`src/rtl/debug_pkg.sv`:
```
// Shared definitions for the debugger UART path: receiver FSM states and frame geometry.
package debug_pkg;

  localparam int unsigned UART_BITS = 8;

  typedef enum logic [1:0] {
    StIdle,
    StStart,
    StData,
    StStop
  } rx_state_e;

endpackage

```
`src/rtl/uart_byte_rx.sv`:
```
// 8N1 byte receiver: 2-flop synchronizer, per-bit tick counter and framing FSM.
module uart_byte_rx
  import debug_pkg::*;
#(
  parameter int unsigned DIVIDER_TICKS = 1023
) (
  input  logic                 clk_in,
  input  logic                 reset,
  input  logic                 rx_in,
  output logic [UART_BITS-1:0] byte_out,
  output logic                 byte_valid,
  output logic                 framing_error,
  output logic                 busy,
  // Same-cycle events for the word assembler, one cycle ahead of the strobes
  output logic                 start_det,
  output logic                 byte_done,
  output logic                 stop_bad,
  output logic [UART_BITS-1:0] shreg
);

  localparam int unsigned CW = $clog2(DIVIDER_TICKS + 1);
  // Loaded with ticks-1 so the sample interval is exactly DIVIDER_TICKS cycles
  localparam logic [CW-1:0] HalfLoad = CW'(DIVIDER_TICKS / 2 - 1);
  localparam logic [CW-1:0] FullLoad = CW'(DIVIDER_TICKS - 1);

  rx_state_e            state_q, state_d;
  logic [CW-1:0]        cnt_q, cnt_d;
  logic [2:0]           bit_cnt_q, bit_cnt_d;
  logic [UART_BITS-1:0] shreg_q, shreg_d;
  logic [UART_BITS-1:0] byte_q, byte_d;
  logic                 byte_valid_q, byte_valid_d;
  logic                 framing_error_q, framing_error_d;
  logic                 rx_meta_q, rx_s_q;

  always_ff @(posedge clk_in) begin
    if (reset) begin
      rx_meta_q       <= 1'b1;
      rx_s_q          <= 1'b1;
      state_q         <= StIdle;
      cnt_q           <= '0;
      bit_cnt_q       <= '0;
      shreg_q         <= '0;
      byte_q          <= '0;
      byte_valid_q    <= 1'b0;
      framing_error_q <= 1'b0;
    end else begin
      rx_meta_q       <= rx_in;
      rx_s_q          <= rx_meta_q;
      state_q         <= state_d;
      cnt_q           <= cnt_d;
      bit_cnt_q       <= bit_cnt_d;
      shreg_q         <= shreg_d;
      byte_q          <= byte_d;
      byte_valid_q    <= byte_valid_d;
      framing_error_q <= framing_error_d;
    end
  end

  always_comb begin
    state_d         = state_q;
    cnt_d           = cnt_q;
    bit_cnt_d       = bit_cnt_q;
    shreg_d         = shreg_q;
    byte_d          = byte_q;
    byte_valid_d    = 1'b0;
    framing_error_d = 1'b0;
    start_det       = 1'b0;
    byte_done       = 1'b0;
    stop_bad        = 1'b0;
    unique case (state_q)
      StIdle: begin
        if (!rx_s_q) begin
          start_det = 1'b1;
          cnt_d     = HalfLoad;
          state_d   = StStart;
        end
      end
      StStart: begin
        if (cnt_q != '0) begin
          cnt_d = cnt_q - 1'b1;
        end else if (!rx_s_q) begin
          cnt_d     = FullLoad;
          bit_cnt_d = '0;
          state_d   = StData;
        end else begin
          state_d = StIdle;
        end
      end
      StData: begin
        if (cnt_q != '0) begin
          cnt_d = cnt_q - 1'b1;
        end else begin
          shreg_d   = {rx_s_q, shreg_q[UART_BITS-1:1]};
          cnt_d     = FullLoad;
          bit_cnt_d = bit_cnt_q + 3'd1;
          if (bit_cnt_q == 3'(UART_BITS - 1)) state_d = StStop;
        end
      end
      StStop: begin
        if (cnt_q != '0) begin
          cnt_d = cnt_q - 1'b1;
        end else begin
          state_d = StIdle;
          if (rx_s_q) begin
            byte_done    = 1'b1;
            byte_valid_d = 1'b1;
            byte_d       = shreg_q;
          end else begin
            stop_bad        = 1'b1;
            framing_error_d = 1'b1;
          end
        end
      end
      default: state_d = StIdle;
    endcase
  end

  assign byte_out      = byte_q;
  assign byte_valid    = byte_valid_q;
  assign framing_error = framing_error_q;
  assign busy          = (state_q != StIdle);
  assign shreg         = shreg_q;

endmodule

```
`src/rtl/uart_word_receiver.sv`:
```
// Reassembles received UART bytes into DATA_WIDTH-bit words (first byte in the MSB),
// discarding a partial word after a long idle gap.
module uart_word_receiver
  import debug_pkg::*;
#(
  parameter int unsigned DIVIDER_TICKS     = 1023,
  parameter int unsigned DATA_WIDTH        = 24,
  parameter int unsigned IDLE_TIMEOUT_BITS = 20
) (
  input  logic                                clk_in,
  input  logic                                reset,
  input  logic                                rx_in,
  output logic [UART_BITS-1:0]                byte_out,
  output logic                                byte_valid,
  output logic [DATA_WIDTH-1:0]               word_out,
  output logic                                word_valid,
  output logic                                framing_error,
  output logic [$clog2(DATA_WIDTH/8):0]       byte_index,
  output logic                                busy
);

  localparam int unsigned NumBytes  = DATA_WIDTH / 8;
  localparam int unsigned IW        = $clog2(NumBytes) + 1;
  localparam int unsigned Limit     = IDLE_TIMEOUT_BITS * DIVIDER_TICKS;
  localparam bit          TimeoutEn = (Limit != 0);
  localparam int unsigned TW        = TimeoutEn ? $clog2(Limit + 1) : 1;

  logic                  start_det, byte_done, stop_bad;
  logic [UART_BITS-1:0]  shreg;
  logic [DATA_WIDTH-1:0] acc_shift;

  logic [DATA_WIDTH-1:0] word_acc_q, word_acc_d;
  logic [DATA_WIDTH-1:0] word_out_q, word_out_d;
  logic                  word_valid_q, word_valid_d;
  logic [IW-1:0]         byte_index_q, byte_index_d;
  logic [TW-1:0]         idle_cnt_q, idle_cnt_d;

  uart_byte_rx #(
    .DIVIDER_TICKS(DIVIDER_TICKS)
  ) u_byte_rx (
    .clk_in        (clk_in),
    .reset         (reset),
    .rx_in         (rx_in),
    .byte_out      (byte_out),
    .byte_valid    (byte_valid),
    .framing_error (framing_error),
    .busy          (busy),
    .start_det     (start_det),
    .byte_done     (byte_done),
    .stop_bad      (stop_bad),
    .shreg         (shreg)
  );

  always_ff @(posedge clk_in) begin
    if (reset) begin
      word_acc_q   <= '0;
      word_out_q   <= '0;
      word_valid_q <= 1'b0;
      byte_index_q <= '0;
      idle_cnt_q   <= '0;
    end else begin
      word_acc_q   <= word_acc_d;
      word_out_q   <= word_out_d;
      word_valid_q <= word_valid_d;
      byte_index_q <= byte_index_d;
      idle_cnt_q   <= idle_cnt_d;
    end
  end

  // Shift form rather than a part-select so DATA_WIDTH == 8 needs no special case
  assign acc_shift = (word_acc_q << 8) | DATA_WIDTH'(shreg);

  always_comb begin
    word_acc_d   = word_acc_q;
    word_out_d   = word_out_q;
    word_valid_d = 1'b0;
    byte_index_d = byte_index_q;
    idle_cnt_d   = idle_cnt_q;

    if (byte_done) begin
      word_acc_d = acc_shift;
      if (byte_index_q == IW'(NumBytes - 1)) begin
        word_out_d   = acc_shift;
        word_valid_d = 1'b1;
        byte_index_d = '0;
      end else begin
        byte_index_d = byte_index_q + 1'b1;
      end
    end else if (stop_bad) begin
      byte_index_d = '0;
    end

    // A start bit in the expiry cycle wins and keeps the partial word
    if (!TimeoutEn || busy || start_det || byte_index_q == '0) begin
      idle_cnt_d = '0;
    end else if (idle_cnt_q == TW'(Limit)) begin
      idle_cnt_d   = '0;
      byte_index_d = '0;
      word_acc_d   = '0;
    end else begin
      idle_cnt_d = idle_cnt_q + 1'b1;
    end
  end

  assign word_out   = word_out_q;
  assign word_valid = word_valid_q;
  assign byte_index = byte_index_q;

endmodule

```
`config.mk`:
```
export PLATFORM = asap7
export DESIGN_NAME = uart_word_receiver
export DESIGN_NICKNAME = d
export VERILOG_FILES = /design/src/rtl/debug_pkg.sv /design/src/rtl/uart_byte_rx.sv /design/src/rtl/uart_word_receiver.sv
export SDC_FILE = /design/constraint.sdc
export NUM_CORES = 1
export LEC_CHECK = 0
export ABC_AREA = 0
export BUFFER_PORTS_ARGS = -buffer_cell BUFx2_ASAP7_75t_R
export CAP_MARGIN = 20
export CORE_UTILIZATION = 50
export CORNER = WC
export DETAILED_ROUTE_END_ITERATION = 7
export MAX_ROUTING_LAYER = M5
export PLACE_DENSITY = 0.7
export SLEW_MARGIN = 20
export SYNTH_ARGS = -nofsm -noshare
export SYNTH_HDL_FRONTEND = slang
export SYNTH_HIERARCHICAL = 1
export SYNTH_MINIMUM_KEEP_SIZE = 0
export SYNTH_SLANG_ARGS = --single-unit
export TNS_END_PERCENT = 1
```
`constraint.sdc`:
```
# times in ps, capacitances in fF
create_clock -name clk_in -period 1430 [get_ports clk_in]
set_input_delay 143 -clock clk_in [delete_from_list [all_inputs] [get_ports clk_in]]
set_output_delay 143 -clock clk_in [all_outputs]
set_load 2 [all_outputs]
```
## After elaboration in Yosys (flattened, before gate mapping)

Index checks and enable logic that the tools add are counted.

- Register bits: 102
- Input port bits: 3

- Eq/ne operators: 14
- Add/subtract/negate cells: 4
- Bitwise operators: 3
- Mux-type cells: 33
- Reduce and logical (&&, ||, !) cells: 15

Operators with widths:

| operator | number |
|---|---|
| two-way mux 24 bit | 3 |
| two-way mux 10 bit | 5 |
| case mux 10 bit (4 select lines) | 1 |
| two-way mux 3 bit | 8 |
| OR 24 x 8 -> 24 bit | 1 |
| adder 15 x 1 -> 15 bit (second input constant) | 1 |
| equality test 15 bit (second input constant) | 1 |
| two-way mux 2 bit | 6 |
| != test 2 bit (second input constant) | 5 |
| nonzero test 10 bit | 1 |
| subtractor 10 x 1 -> 10 bit (second input constant) | 1 |
| two-way mux 1 bit | 8 |
| case mux 2 bit (4 select lines) | 1 |
| adder 3 x 1 -> 3 bit (second input constant) | 2 |
| case mux 3 bit (2 select lines) | 1 |
| AND reduction 3 bit | 2 |
| AND reduction 5 bit | 1 |
| equality test 2 bit (second input constant) | 2 |
| != test 2 x 1 -> 1 bit (second input constant) | 2 |
| AND reduction 2 bit | 2 |
| AND reduction 4 bit | 1 |
| nonzero test 2 bit | 2 |
| equality test 3 x 2 -> 1 bit (second input constant) | 1 |
| equality test 3 bit (second input constant) | 1 |
| other kinds (8) | 10 |

## Longest topological paths before layout

Gate-level depths: netlist of the first run.

- Word-level depth: 7
- Depth in mapped cells: 13
- Gate-level depth less buffers: 8

## Hierarchy

The synthesis of the first run kept the hierarchy.

By module, submodules not included:

| module | sequential area each (µm²) | cells an instance | instances | area an instance (µm²) |
|---|---|---|---|---|
| uart_word_receiver | 17.204 | 300 | 1 | 38.564 |
| uart_byte_rx | 10.206 | 206 | 1 | 26.594 |

## Least setup slack after synthesis of the first run

No wires, ideal clock.

- Path kind: register to register
- Start: register u_byte_rx.cnt_q[0]
- End: register word_out_q[1] (netlist: word_out[1])
- Data required time: 1421.5 ps
- Data arrival time: 620.1 ps
- Cell stages (with the launch flop): 14
- Buffers on the path: 5
- Setup slack: 801.5 ps
- Clock period less this slack: 628.5 ps
- Cells stage by stage: DFFHQNx1 -> AND3x1 -> BUFx6f -> NAND3x2 -> OR4x1 -> BUFx6f -> BUFx12f -> INVx1 -> NAND2x1 -> OR3x1 -> BUFx3 -> OR2x2 -> OA211x2 -> BUFx2

- Word-level cells in the longest chain between the ends: 4

RTL lines:

| element | RTL line | source |
|---|---|---|
| from (decl) | uart_byte_rx.sv:27 | `logic [CW-1:0] cnt_q, cnt_d;` |
| from (signal assigned) | uart_byte_rx.sv:50 | `cnt_q <= cnt_d;` |
| nonzero test 10 bit | uart_byte_rx.sv:100 | `if (cnt_q != '0) begin` |
| two-way mux 1 bit | uart_byte_rx.sv:100 |  |
| two-way mux 1 bit | -- |  |
| net byte_done | uart_word_receiver.sv:28 | `logic start_det, byte_done, stop_bad;` |
| AND reduction 2 bit (no source line) | -- |  |
| to (signal assigned) | uart_word_receiver.sv:63 | `word_out_q <= word_out_d;` |
| to (decl) | uart_word_receiver.sv:33 | `logic [DATA_WIDTH-1:0] word_out_q, word_out_d;` |

The timed path passes the listed nets, and every way through them passes these cells.
A chain may end at the register's enable or synchronous reset.

## Final worst setup path of the first run

- Start: register u_byte_rx.cnt_q[0]
- End: register word_out_q[3] (netlist: word_out[3])

The elaborated chain is that of the path after synthesis.

==> summary.md, run 1 <==
| Metric | Value |
|---|---|
| Setup repair bufs after CTS | 0 |
| Worst-Margin Slew | 229 ps |
| Worst Hold Depth | 1 |
| Rows | 41 |
| Startpoint Class | flip-flop |
| Post-DP HPWL | 653 µm |
| Post-Synthesis Mean Instance Area | 0.129 µm² |
| Pre-CTS WS | between 600 and 700 ps |
| Synth Warn # | 33 |
| Core area | 126 µm² |
| CP peak stage delay | roughly 140 ps |
| Worst-path maximum fanout | 24 |
| Largest family of logic cells by synthesized area | simple AND/OR/NAND/NOR gates |
| TritonCTS Buffers | 9 |
| Seq/Total Area, Yosys | 0.421 |
| Clock Pin Slew Worst Setup and Hold Paths | 43 ps |
| Outcome | completed |
| Register-to-register setup slack | between 600 and 700 ps |
| Crit path time final | 812 ps |
| Clock latency on the worst-skew pair | 97 ps |
| Cell Chain, Critical Path | AND3x1, NAND3x2, OR4x1, INVx1, BUFx2, NAND2x1, OR3x1, BUFx2, OR2x2, OA211x2 |
| Pin count of the biggest net entering global routing | 27 |
| First-pass GRT wire length | 1.57 mm |
| Initial drt markers | 110 |
| Highest Clock Rate | 1.23 GHz |
| Fin. Hold Viols | 0 |
| Most common cell type on the critical path | BUFx2 |
| Req. time, crit path | 1521 ps |
| Setup violators final | 0 |
| LEAKAGE | 882 nW |
| Diodes inserted | 0 |
| CTS H-tree depth | 3 |
| Fin Setup TNS | 0 ps |
| Mapped cell area | 65.2 µm² |
| Hold Path Origin | u_byte_rx/rx_meta_q$_SDFF_PP1_ |
| Worst EP arrival | 903 ps |
| Adder-cell share of the synthesized area | 0 |
| IR drop worst, VDD | 656 µV |
| Hold_buf cts | 0 |
| Bufs and invs on worst path | 3 |
| Vias in the first global route | 3521 |
| Nets | between 400 and 500 |
| Distinct cells, synth | 33 |
| Register bit count reported by yosys | between 90 and 100 |
| RePlAce Congestion | about 0.55 |
| Worst hold path class | reg -> reg |
| Worst slew margin | 0.283 |
| Pwr dens | 1780 mW/mm² |
| TritonCTS clock tree | built |
| Die area | about 180 µm² |
| WHS Endpoint | u_byte_rx/rx_s_q$_SDFF_PP1_ |
| Simple-Gate Fraction of Synth Area | 0.195 |
| Compound-gate portion of the synthesized area | 0.194 |
| Post-Syn Instances | 506 |
| Tot GR Track Use | 0.0867 |
| Class of the most critical setup path | reg -> reg |
| Antenna-violating nets left | 0 |
| Final cycle utilization of the critical path | 0.568 |
| Buffers added on ports | between 40 and 50 |
| Vias/cell | 6.64 |
| RSZ-0062 raised after global routing | no |
| Share of layout cells above drive strength 1 | 0.360 |
| Die height | 13.4 µm |
| Max-cap violations | 0 |
| Final worst setup slack | 618 ps |
| Post-cts gate resize count | 0 |
| CP endpoint kind | flip-flop |
| Final wirelength | around 930 µm |
| Area growth from synthesis to layout | -0.268% |
| CTS Root Cell | BUFx4 |
| Ports | 42 |
| Slowest CP cell | OR4x1 |
| Reg2reg start | u_byte_rx/cnt_q[0]$_SDFFE_PP0P_ |
| Residual DRC | 0 |
| Drt wl/cell | 1.65 µm |
| Final Max Tran Viols | 0 |
| Total grt overflow | 0 |
| Count of clock tree sinks | 94 |
| Worst Skew | 7.91 ps |
| Clk buf depth | 2 |
| Reg-to-reg critical path endpoint | word_out[3]$_SDFFE_PP0P_ |
| Reg2Reg Depth | 10 |
| Initial DRT Pass Iterations | 4 |
| XOR/XNOR Fraction of Synth Area | 0.0246 |
| Tot Pwr | 0.000116 W |
| WHS | 67.5 ps |
| Syn Nets | 509 |
| Util after Layout | 0.518 |
| Die Wd | 13.4 µm |
| Starting density of the core | 0.519 |
| Vias | around 3.7k |
| Delay-heaviest family, CP | simple AND/OR/NAND/NOR gates |
## layer usage
layer / GRT usage / up-vias / wire length [µm] / share of wire
M4: 0.0192 / 32 / 54 / 0.058
M1: - / 1548 / - / -
M7: - / - / 0 / 0
M3: 0.130 / 141 / 450 / 0.48
M6: - / 0 / 0 / 0
M5: 0.0261 / 0 / 28 / 0.030
M2: 0.150 / 2017 / 396 / 0.43
## logic make-up (layout without fill, tap and decap cells)
logic type	count (synthesis)	after routing
simple gates	135	135
buf+inv	154	129
flops	94	94
compound gates	113	113
xor+xnor	10	10
## worst max-delay path by stage
stage	start	to	slack, ps	depth (start not counted)
2_1_floorplan	u_byte_rx/cnt_q[0]$_SDFFE_PP0P_	word_out[1]$_SDFFE_PP0P_	801	13
5_1_grt	u_byte_rx/cnt_q[0]$_SDFFE_PP0P_	word_out[3]$_SDFFE_PP0P_	589	10
4_1_cts	u_byte_rx/cnt_q[0]$_SDFFE_PP0P_	word_out[3]$_SDFFE_PP0P_	618	10
6_report	u_byte_rx/cnt_q[0]$_SDFFE_PP0P_	word_out[3]$_SDFFE_PP0P_	618	10
3_3_place_gp	u_byte_rx/cnt_q[0]$_SDFFE_PP0P_	word_out[3]$_SDFFE_PP0P_	641	10
3_5_place_dp	u_byte_rx/cnt_q[0]$_SDFFE_PP0P_	word_out[3]$_SDFFE_PP0P_	627	10
## cell type report
cell class / instances / area, µm²
Multi-Input combinational cell: 258 / 26.9
Fill cell: 624 / 60.6
Tap cell: 82 / 2.39
Timing Repair Buffer: 44 / 3.21
Clock inverter: 4 / 0.437
Inverter: 69 / 3.05
Sequential cell: 94 / 27.4
Clock buffer: 12 / 1.55
## cells in the mapped netlist
cell      count  area [µm²]
DFFHQNx1     94        27.4
INVx1        67        2.93
BUFx2        62        4.52
NAND2x1      60        5.25
OA211x2      58        6.77
AO21x1       24        2.10
AND3x1       19        1.66
BUFx6f       18        2.62
OR2x2        15        1.31
AOI21x1      13        1.52
AND2x2       12        1.05
OA21x2        8       0.816
OR3x1         8       0.700
XOR2x2        7        1.12
OAI21x1       6       0.700
AND4x1        4       0.408
BUFx3         4       0.350
NOR2x1        3       0.262
OR4x1         3       0.306
OR5x1         3       0.350
XNOR2x2       3       0.481
INVx2         2       0.117
OR4x2         2       0.233
OR5x2         2       0.262
AND5x2        1       0.292
AO31x2        1       0.233
AO32x1        1       0.117
AOI211x1      1       0.175
BUFx12f       1       0.262
NAND3x1       1       0.160
NAND3x2       1       0.292
NOR3x1        1       0.160
OA31x2        1       0.219
## power breakdown
group	total, W	switching [W]	internal (W)	leakage (nW)
clock	0.0000393	0.0000217	0.0000175	35.4
combinational	0.0000126	0.00000666	0.00000532	607
sequential	0.0000641	0.00000122	0.0000626	239
total	0.000116	0.0000296	0.0000855	882
## placed cells by master, fill, tap and decap left out, types with 8 or more instances in the layout
| master | n |
|---|---|
| INVx1 | 67 |
| DFFHQNx1 | 94 |
| BUFx2 | 45 |
| OR3x1 | 8 |
| AND3x1 | 19 |
| AO21x1 | 24 |
| OR2x2 | 15 |
| OA211x2 | 58 |
| AND2x2 | 12 |
| NAND2x1 | 60 |
| AOI21x1 | 13 |
| OA21x2 | 8 |
| BUFx4 | 9 |
## stage by stage
step           cell area [µm²]  std cells
2_1_floorplan             65.2        506
3_3_place_gp              63.0        547
3_5_place_dp              63.0        547
4_1_cts                   65.0        563
5_1_grt                   65.0        563
6_report                  65.0        563
## sequential cells by signal, summed over array words and instances (netlist names)
register                 count
u_byte_rx/shreg              8
u_byte_rx/byte_valid         1
word_acc_q                  16
u_byte_rx/state_q            2
byte_index                   3
u_byte_rx/byte_out           8
word_out                    24
u_byte_rx/bit_cnt_q          3
u_byte_rx/cnt_q             10
u_byte_rx/rx_meta_q          1
u_byte_rx/framing_error      1
word_valid                   1
idle_cnt_q                  15
u_byte_rx/rx_s_q             1
Power figures use the tool's default switching activity.
==> inputs of run 2 (changes only) <==
Settings changed: ABC_AREA 0 to 1.
Clock period 1430 ps to 770 ps, I/O delays scaled along.
==> run 2 against run 1 <==
Die area increased by 5.3%; area after synthesis rose by 6.2%; cell area grew 14%; sequential share of layout area decreased by 5.2 points; critical path type unchanged.
==> summary.md, run 2 <==
| Metric | Value |
|---|---|
| Outcome | completed (unchanged) |
| Hold_buf cts | 0 (unchanged) |
| Synth area leader | DFFHQNx1 (unchanged) |
| Antenna-violating nets left | 0 (unchanged) |
| Sw Ratio | 0.374 (was 0.255) |
| Setup violators final | 0 (unchanged) |
| Internal | 0.000202 W (was 0.0000855 W) |
| Clock power frac | 0.219 (was 0.339) |
| Post-cts gate resize count | 0 (unchanged) |
| Req. time, crit path | 857 ps (was 1521 ps) |
| Comb power frac | 0.354 (was 0.109) |
| M4 usage | 0.0176 (was 0.0192) |
| Setup repair bufs after CTS | 0 (unchanged) |
| Reg power frac | 0.427 (was 0.553) |
| Class of the most critical setup path | reg -> reg (unchanged) |
| Synth cell count leaders | 94 x DFFHQNx1, 86 x INVx1, 72 x NOR2x1 (was 94 x DFFHQNx1, 67 x INVx1, 62 x BUFx2) |
| Worst hold path class | in -> reg (was reg -> reg) |
| Drt wl/cell | 1.55 µm (was 1.65 µm) |
| Rows | 43 (was 41) |
| Share of layout cells above drive strength 1 | 0.244 (was 0.360) |
| Pin count of the biggest net entering global routing | 36 (was 27) |
| Starting density of the core | 0.509 (was 0.519) |
| Vias | 4072 (was 3738) |
| Distinct cells, synth | 28 (was 33) |
| Clock latency on the worst-skew pair | 95 ps (was 97 ps) |
| LEAKAGE | 941 nW (was 882 nW) |
| Share of the synthesized area in the top cell type | 0.396 (was 0.421) |
| Crit path time final | 603 ps (was 812 ps) |
| RSZ-0062 raised after global routing | no (unchanged) |
| Die Wd | 13.8 µm (was 13.4 µm) |
| Worst slew margin | 0.262 (was 0.283) |
| Vias/cell | 6.17 (was 6.64) |
| TritonCTS Buffers | 9 (unchanged) |
| Fin area | 74.2 µm² (was 65.0 µm²) |
| CTS H-tree depth | 3 (unchanged) |
| Final Max Tran Viols | 0 (unchanged) |
| Top-count cell post-synth | DFFHQNx1 (unchanged) |
| Clk buf depth | 2 (unchanged) |
| Pwr dens | 4370 mW/mm² (was 1780 mW/mm²) |
| Residual DRC | 0 (unchanged) |
| Register bit count reported by yosys | 94 (unchanged) |
| CP endpoint kind | flip-flop (unchanged) |
| Die area | 189 µm² (was 180 µm²) |
| Seq/Total Area, Yosys | 0.396 (was 0.421) |
| Initial DRT Pass Iterations | 2 (was 4) |
| Fraction of registers with async set/reset | 0 (unchanged) |
| Clock Pin Slew Worst Setup and Hold Paths | 42 ps (was 43 ps) |
| Count of clock tree sinks | 94 (unchanged) |
| IR drop worst, VDD | 2050 µV (was 656 µV) |
| Core area | 136 µm² (was 126 µm²) |
| M2 layer usage reported by global route | 0.161 (was 0.150) |
| Startpoint Class | flip-flop (unchanged) |
| Synth Warn # | 33 (unchanged) |
| Worst EP arrival | 690 ps (was 903 ps) |
| Post-DP HPWL | 744 µm (was 653 µm) |
| Fin Setup TNS | 0 ps (unchanged) |
| Max reg flops | 24 (unchanged) |
| Nets | 572 (was 479) |
| Initial drt markers | 76 (was 110) |
| Worst-Margin Slew | 236 ps (was 229 ps) |
| Final wirelength | 1.03 mm (was 929 µm) |
| Most common cell after layout, fill and taps aside | DFFHQNx1 (unchanged) |
| Total grt overflow | 0 (unchanged) |
| Worst-path maximum fanout | 28 (was 24) |
| Post-DP Area | 72.3 µm² (was 63.0 µm²) |
| TritonCTS clock tree | built (unchanged) |
| Most used DFF post-synth | DFFHQNx1 (unchanged) |
| Final cycle utilization of the critical path | 0.783 (was 0.568) |
| Area growth from synthesis to layout | 7.23% (was -0.268%) |
| Ports | 42 (unchanged) |
| Tot GR Track Use | 0.0902 (was 0.0867) |
| CTS Root Cell | BUFx4 (unchanged) |
| Commonest non-fill, non-tap cells in the layout | 94 x DFFHQNx1, 86 x INVx1, 72 x NOR2x1 (was 94 x DFFHQNx1, 67 x INVx1, 60 x NAND2x1) |
| Post-Syn Instances | 538 (was 506) |
| Mapped cell area | 69.2 µm² (was 65.2 µm²) |
| M3 usage in global routing | 0.129 (was 0.130) |
| RePlAce Congestion | 0.538 (was 0.547) |
| Most used routing layer | M2 (unchanged) |
| Vias in the first global route | 3971 (was 3521) |
| First-pass GRT wire length | 1.74 mm (was 1.57 mm) |
| Buffers added on ports | 41 (unchanged) |
| Synth area leaders | DFFHQNx1 40%, NOR2x1 9.1%, AOI21x1 7.6% (was DFFHQNx1 42%, OA211x2 10%, NAND2x1 8.1%) |
| Post-Synthesis Mean Instance Area | 0.129 µm² (about the same) |
| Worst Skew | 6.51 ps (was 7.91 ps) |
| Die height | 13.8 µm (was 13.4 µm) |
| Highest Clock Rate | 1.66 GHz (was 1.23 GHz) |
| Syn Nets | 541 (was 509) |
| Fin. Hold Viols | 0 (unchanged) |
| WHS | 10.9 ps (was 67.5 ps) |
| Switching pwr | 0.000121 W (was 0.0000296 W) |
| Diodes inserted | 0 (unchanged) |
| Max-cap violations | 0 (unchanged) |
[run 2: changes by cell type after synthesis, moves of 10 or more]
cell / delta
NOR2x1: +69
OA211x2: -57
BUFx2: -50
NAND2x1: -35
OAI21x1: +33
AOI21x1: +32
INVx1: +19
BUFx6f: -15
AO21x1: +14
OR2x2: -14
OA21x2: +12
AND2x2: +10
NAND2x2: +10
[run 2: final cells by class]
class	instances	area [µm²]
multi-input cells	330	35.1
fillers	703	61.8
well taps	86	2.51
clock buffers	13	1.62
inverters	89	3.95
clock inverters	3	0.292
flip-flops and latches	94	27.4
repair buffers	45	3.30
[run 2: worst max-delay path: stages, from the launching register on]
cell and delay, ps:
DFFHQNx1 106, NAND2x2 48, NOR2x2 41, NAND2x2 43, NOR2x2 42, NAND2x2 25, INVx1 17, BUFx2 82
INVx2 66, NOR2x1 40, AO21x1 44, OAI21x1 15, NOR2x1 22
[run 2: cells by family (layout without fill, tap and decap cells)]
logic type      Yosys count  in the layout  share of synthesized area
compound gates          151            151                      0.241
xor+xnor                 14             14                     0.0324
buf+inv                 114            150                     0.0963
flops                    94             94                      0.396
simple gates            165            165                      0.234
[run 2: power by group through the flow]
stage | Clock (W) | Combinational (W) | Sequential, W
after floorplan | 0 | 0.000106 | 0.000143
after global routing | 0.0000757 | 0.000122 | 0.000139
after detailed placement | 0 | 0.000116 | 0.000144
final | 0.0000712 | 0.000115 | 0.000138
after CTS | 0.0000722 | 0.000116 | 0.000138
after global placement | 0 | 0.000114 | 0.000143
[run 2: final timing paths]
| path | depth (start not counted) | start | slack [ps] | end |
|---|---|---|---|---|
| hold / removal | 2 | rx_in | 11 | u_byte_rx/rx_meta_q$_SDFF_PP1_ |
| setup / recovery | 12 | u_byte_rx/cnt_q[0]$_SDFFE_PP0P_ | 167 | byte_index[1]$_SDFF_PP0_ |
| setup reg to reg | 12 | u_byte_rx/cnt_q[0]$_SDFFE_PP0P_ | 167 | byte_index[1]$_SDFF_PP0_ |
| hold reg to reg | 1 | u_byte_rx/rx_meta_q$_SDFF_PP1_ | 68 | u_byte_rx/rx_s_q$_SDFF_PP1_ |
[run 2: stage by stage]
| step | std cells | util | worst slack, ps | total power [W] |
|---|---|---|---|---|
| 6_report | 660 | 0.545 | 167 | 0.000324 |
| 5_1_grt | 660 | 0.545 | 131 | 0.000337 |
| 4_1_cts | 660 | 0.545 | 165 | 0.000327 |
| 3_5_place_dp | 644 | 0.531 | 174 | 0.000259 |
| 3_3_place_gp | 644 | 0.531 | 187 | 0.000258 |
| 2_1_floorplan | 538 | - | 178 | 0.000249 |
[run 2: layer usage]
metal,wire [µm],share of wire
M7,0,0
M6,0,0
M5,43,0.042
M4,37,0.036
M3,481,0.47
M2,463,0.45
==> inputs of run 3 (changes only) <==
Clock period 770 ps to 574 ps, I/O delays scaled along.
==> run 3 against run 2 <==
Cell area rose by 1.0%; flip-flop and latch count did not move; count of clock-buffer cells in the layout fell by 1; total power rose by 36%; first-iteration DRC count rose by 100%; sequential share of layout area fell by 0.38 points; sequential power rose by 35%; wire length rose by 2.2%; clock power rose by 42%; maximum frequency rose by 9.2%; critical path depth fell by 2; combinational power rose by 36%.
==> summary.md, run 3 (synthesis results as in run 2) <==
| Metric | Value |
|---|---|
| Clock latency on the worst-skew pair | 96 ps (was 95 ps) |
| Post-DP HPWL | 763 µm (was 744 µm) |
| Reg2Reg Depth | 10 (was 12) |
| Fin. Hold Viols | 0 (unchanged) |
| Worst setup endpoint | word_out[10]$_SDFFE_PP0P_ (was byte_index[1]$_SDFF_PP0_) |
| Final wirelength | 1.05 mm (was 1.03 mm) |
| IR drop worst, VDD | 2280 µV (was 2050 µV) |
| Clock Pin Slew Worst Setup and Hold Paths | 44 ps (was 42 ps) |
| Pre-CTS WS | 26.6 ps (was 174 ps) |
| Residual DRC | 0 (unchanged) |
| Drt wl/cell | 1.58 µm (was 1.55 µm) |
| Req. time, crit path | 669 ps (was 857 ps) |
| Post-DP Area | 72.5 µm² (was 72.3 µm²) |
| Util after Layout | 0.551 (was 0.545) |
| Vias | 4191 (was 4072) |
| Crit path time final | 552 ps (was 603 ps) |
| Pwr dens | 5890 mW/mm² (was 4370 mW/mm²) |
| WHS | 16.6 ps (was 10.9 ps) |
| Antenna-violating nets left | 0 (unchanged) |
| RSZ-0062 raised after global routing | yes (was no) |
| Total grt overflow | 0 (unchanged) |
| Reg2reg start | u_byte_rx/cnt_q[3]$_SDFFE_PP0P_ (was u_byte_rx/cnt_q[0]$_SDFFE_PP0P_) |
| Count of clock tree sinks | 94 (unchanged) |
| Rows | 43 (unchanged) |
| Buffers added on ports | 41 (unchanged) |
| Worst hold path class | in -> reg (unchanged) |
| Initial DRT Pass Iterations | 2 (unchanged) |
| Register-to-register setup slack | 22 ps (was 167 ps) |
| Starting density of the core | 0.509 (unchanged) |
| Diodes inserted | 0 (unchanged) |
| Area growth from synthesis to layout | 8.34% (was 7.23%) |
| First-pass GRT wire length | 1.81 mm (was 1.74 mm) |
| Nets | 577 (was 572) |
| CP endpoint kind | flip-flop (unchanged) |
| Final cycle utilization of the critical path | 0.962 (was 0.783) |
| Outcome | completed (unchanged) |
| Startpoint Class | flip-flop (unchanged) |
| Highest Clock Rate | 1.81 GHz (was 1.66 GHz) |
| Layout filler cell count | 718 (was 703) |
| Worst-path maximum fanout | 18 (was 28) |
| Max reg flops | 24 (unchanged) |
| Worst EP arrival | 648 ps (was 690 ps) |
| Class of the most critical setup path | reg -> reg (unchanged) |
| Fin area | 75.0 µm² (was 74.2 µm²) |
| Die Wd | 13.8 µm (unchanged) |
| Worst slew margin | 0.416 (was 0.262) |
| Final Max Tran Viols | 0 (unchanged) |
| Final worst setup slack | 21.8 ps (was 167 ps) |
| Pin count of the biggest net entering global routing | 30 (was 36) |
| TritonCTS Buffers | 9 (unchanged) |
| Setup violators final | 0 (unchanged) |
| Worst Skew | 7.07 ps (was 6.51 ps) |
| Vias in the first global route | 4113 (was 3971) |
| RePlAce Congestion | 0.551 (was 0.538) |
| Share of layout cells above drive strength 1 | 0.250 (was 0.244) |
| Core area | 136 µm² (unchanged) |
| Worst-Margin Slew | 187 ps (was 236 ps) |
| Hold Path Origin | rx_in (unchanged) |
| Max-cap violations | 0 (unchanged) |
| CTS H-tree depth | 3 (unchanged) |
| Non-Filler Instances | 665 (was 660) |
| Commonest non-fill, non-tap cells in the layout | 94 x DFFHQNx1, 86 x INVx1, 72 x NOR2x1 (unchanged) |
| Die area | 189 µm² (unchanged) |
| Clk buf depth | 2 (unchanged) |
| Vias/cell | 6.30 (was 6.17) |
| LEAKAGE | 954 nW (was 941 nW) |
| CTS Root Cell | BUFx4 (unchanged) |
| Initial drt markers | 154 (was 76) |
| Die height | 13.8 µm (unchanged) |
| Placed Cells incl. Taps | 646 (was 644) |
| Reg-to-reg critical path endpoint | word_out[10]$_SDFFE_PP0P_ (was byte_index[1]$_SDFF_PP0_) |
| TritonCTS clock tree | built (unchanged) |
| Tot GR Track Use | 0.0932 (was 0.0902) |
| Ports | 42 (unchanged) |
| Most common cell after layout, fill and taps aside | DFFHQNx1 (unchanged) |
| CP Launch Point | u_byte_rx/cnt_q[3]$_SDFFE_PP0P_ (was u_byte_rx/cnt_q[0]$_SDFFE_PP0P_) |
run 3: cell types whose count changed in the layout (fill, tap and decap cells not counted), sizes merged:
cell,before,now
BUF,58,62
CKINVDC,0,1
run 3: cell type report:
type,instances,area (µm²),area share
Tap cell,86,2.51,0.0334
Clock inverter,4,0.612,0.00817
Inverter,89,3.97,0.0529
Clock buffer,12,1.63,0.0218
Timing Repair Buffer,50,3.72,0.0496
Multi-Input combinational cell,330,35.1,0.469
Sequential cell,94,27.4,0.366
run 3: critical path, stage by stage (launching register included):
cell      delay (ps)
DFFHQNx1         104
NAND2x1           46
NOR2x2            43
NAND2x2           40
NOR2x2            44
NAND2x2           29
INVx1             18
AND2x2            34
NAND2x2           56
INVx2             73
OA21x2            57
run 3: worst min-delay path by stage:
stage | end | slack, ps | depth (start not counted)
4_1_cts | u_byte_rx/rx_meta_q$_SDFF_PP1_ | 11 | 3
5_1_grt | u_byte_rx/rx_meta_q$_SDFF_PP1_ | 8 | 3
3_5_place_dp | u_byte_rx/rx_s_q$_SDFF_PP1_ | 68 | 1
3_3_place_gp | u_byte_rx/rx_s_q$_SDFF_PP1_ | 69 | 1
2_1_floorplan | u_byte_rx/rx_s_q$_SDFF_PP1_ | 67 | 1
6_report | u_byte_rx/rx_meta_q$_SDFF_PP1_ | 17 | 3
run 3: power breakdown:
group          switching [W]  internal [W]  total [W]
Sequential         0.0000112      0.000174   0.000186
Clock              0.0000540     0.0000465   0.000101
Combinational      0.0000998     0.0000554   0.000156
run 3: repair_timing:
action / 4_1_cts / 5_1_grt
setup buffers: 0 / 2
resized for setup: 0 / 1
setup endpoints to repair: 0 / 18
endpoints found under the hold margin: 1 / 0
hold buffers: 1 / 0
run 3: per-layer routing:
layer	wire (µm)	global-route usage
M2	469	0.166
M6	0	-
M3	493	0.136
M5	38	0.0300
M7	0	-
M4	47	0.0182
run 3: through the flow:
| stage | setup TNS [ps] | total power [W] |
|---|---|---|
| final | 0 | 0.000442 |
| after global routing | -66.5 | 0.000459 |
| after CTS | 0 | 0.000444 |
| after detailed placement | 0 | 0.000348 |
| after global placement | 0 | 0.000347 |
| after floorplan | -4.30 | 0.000335 |
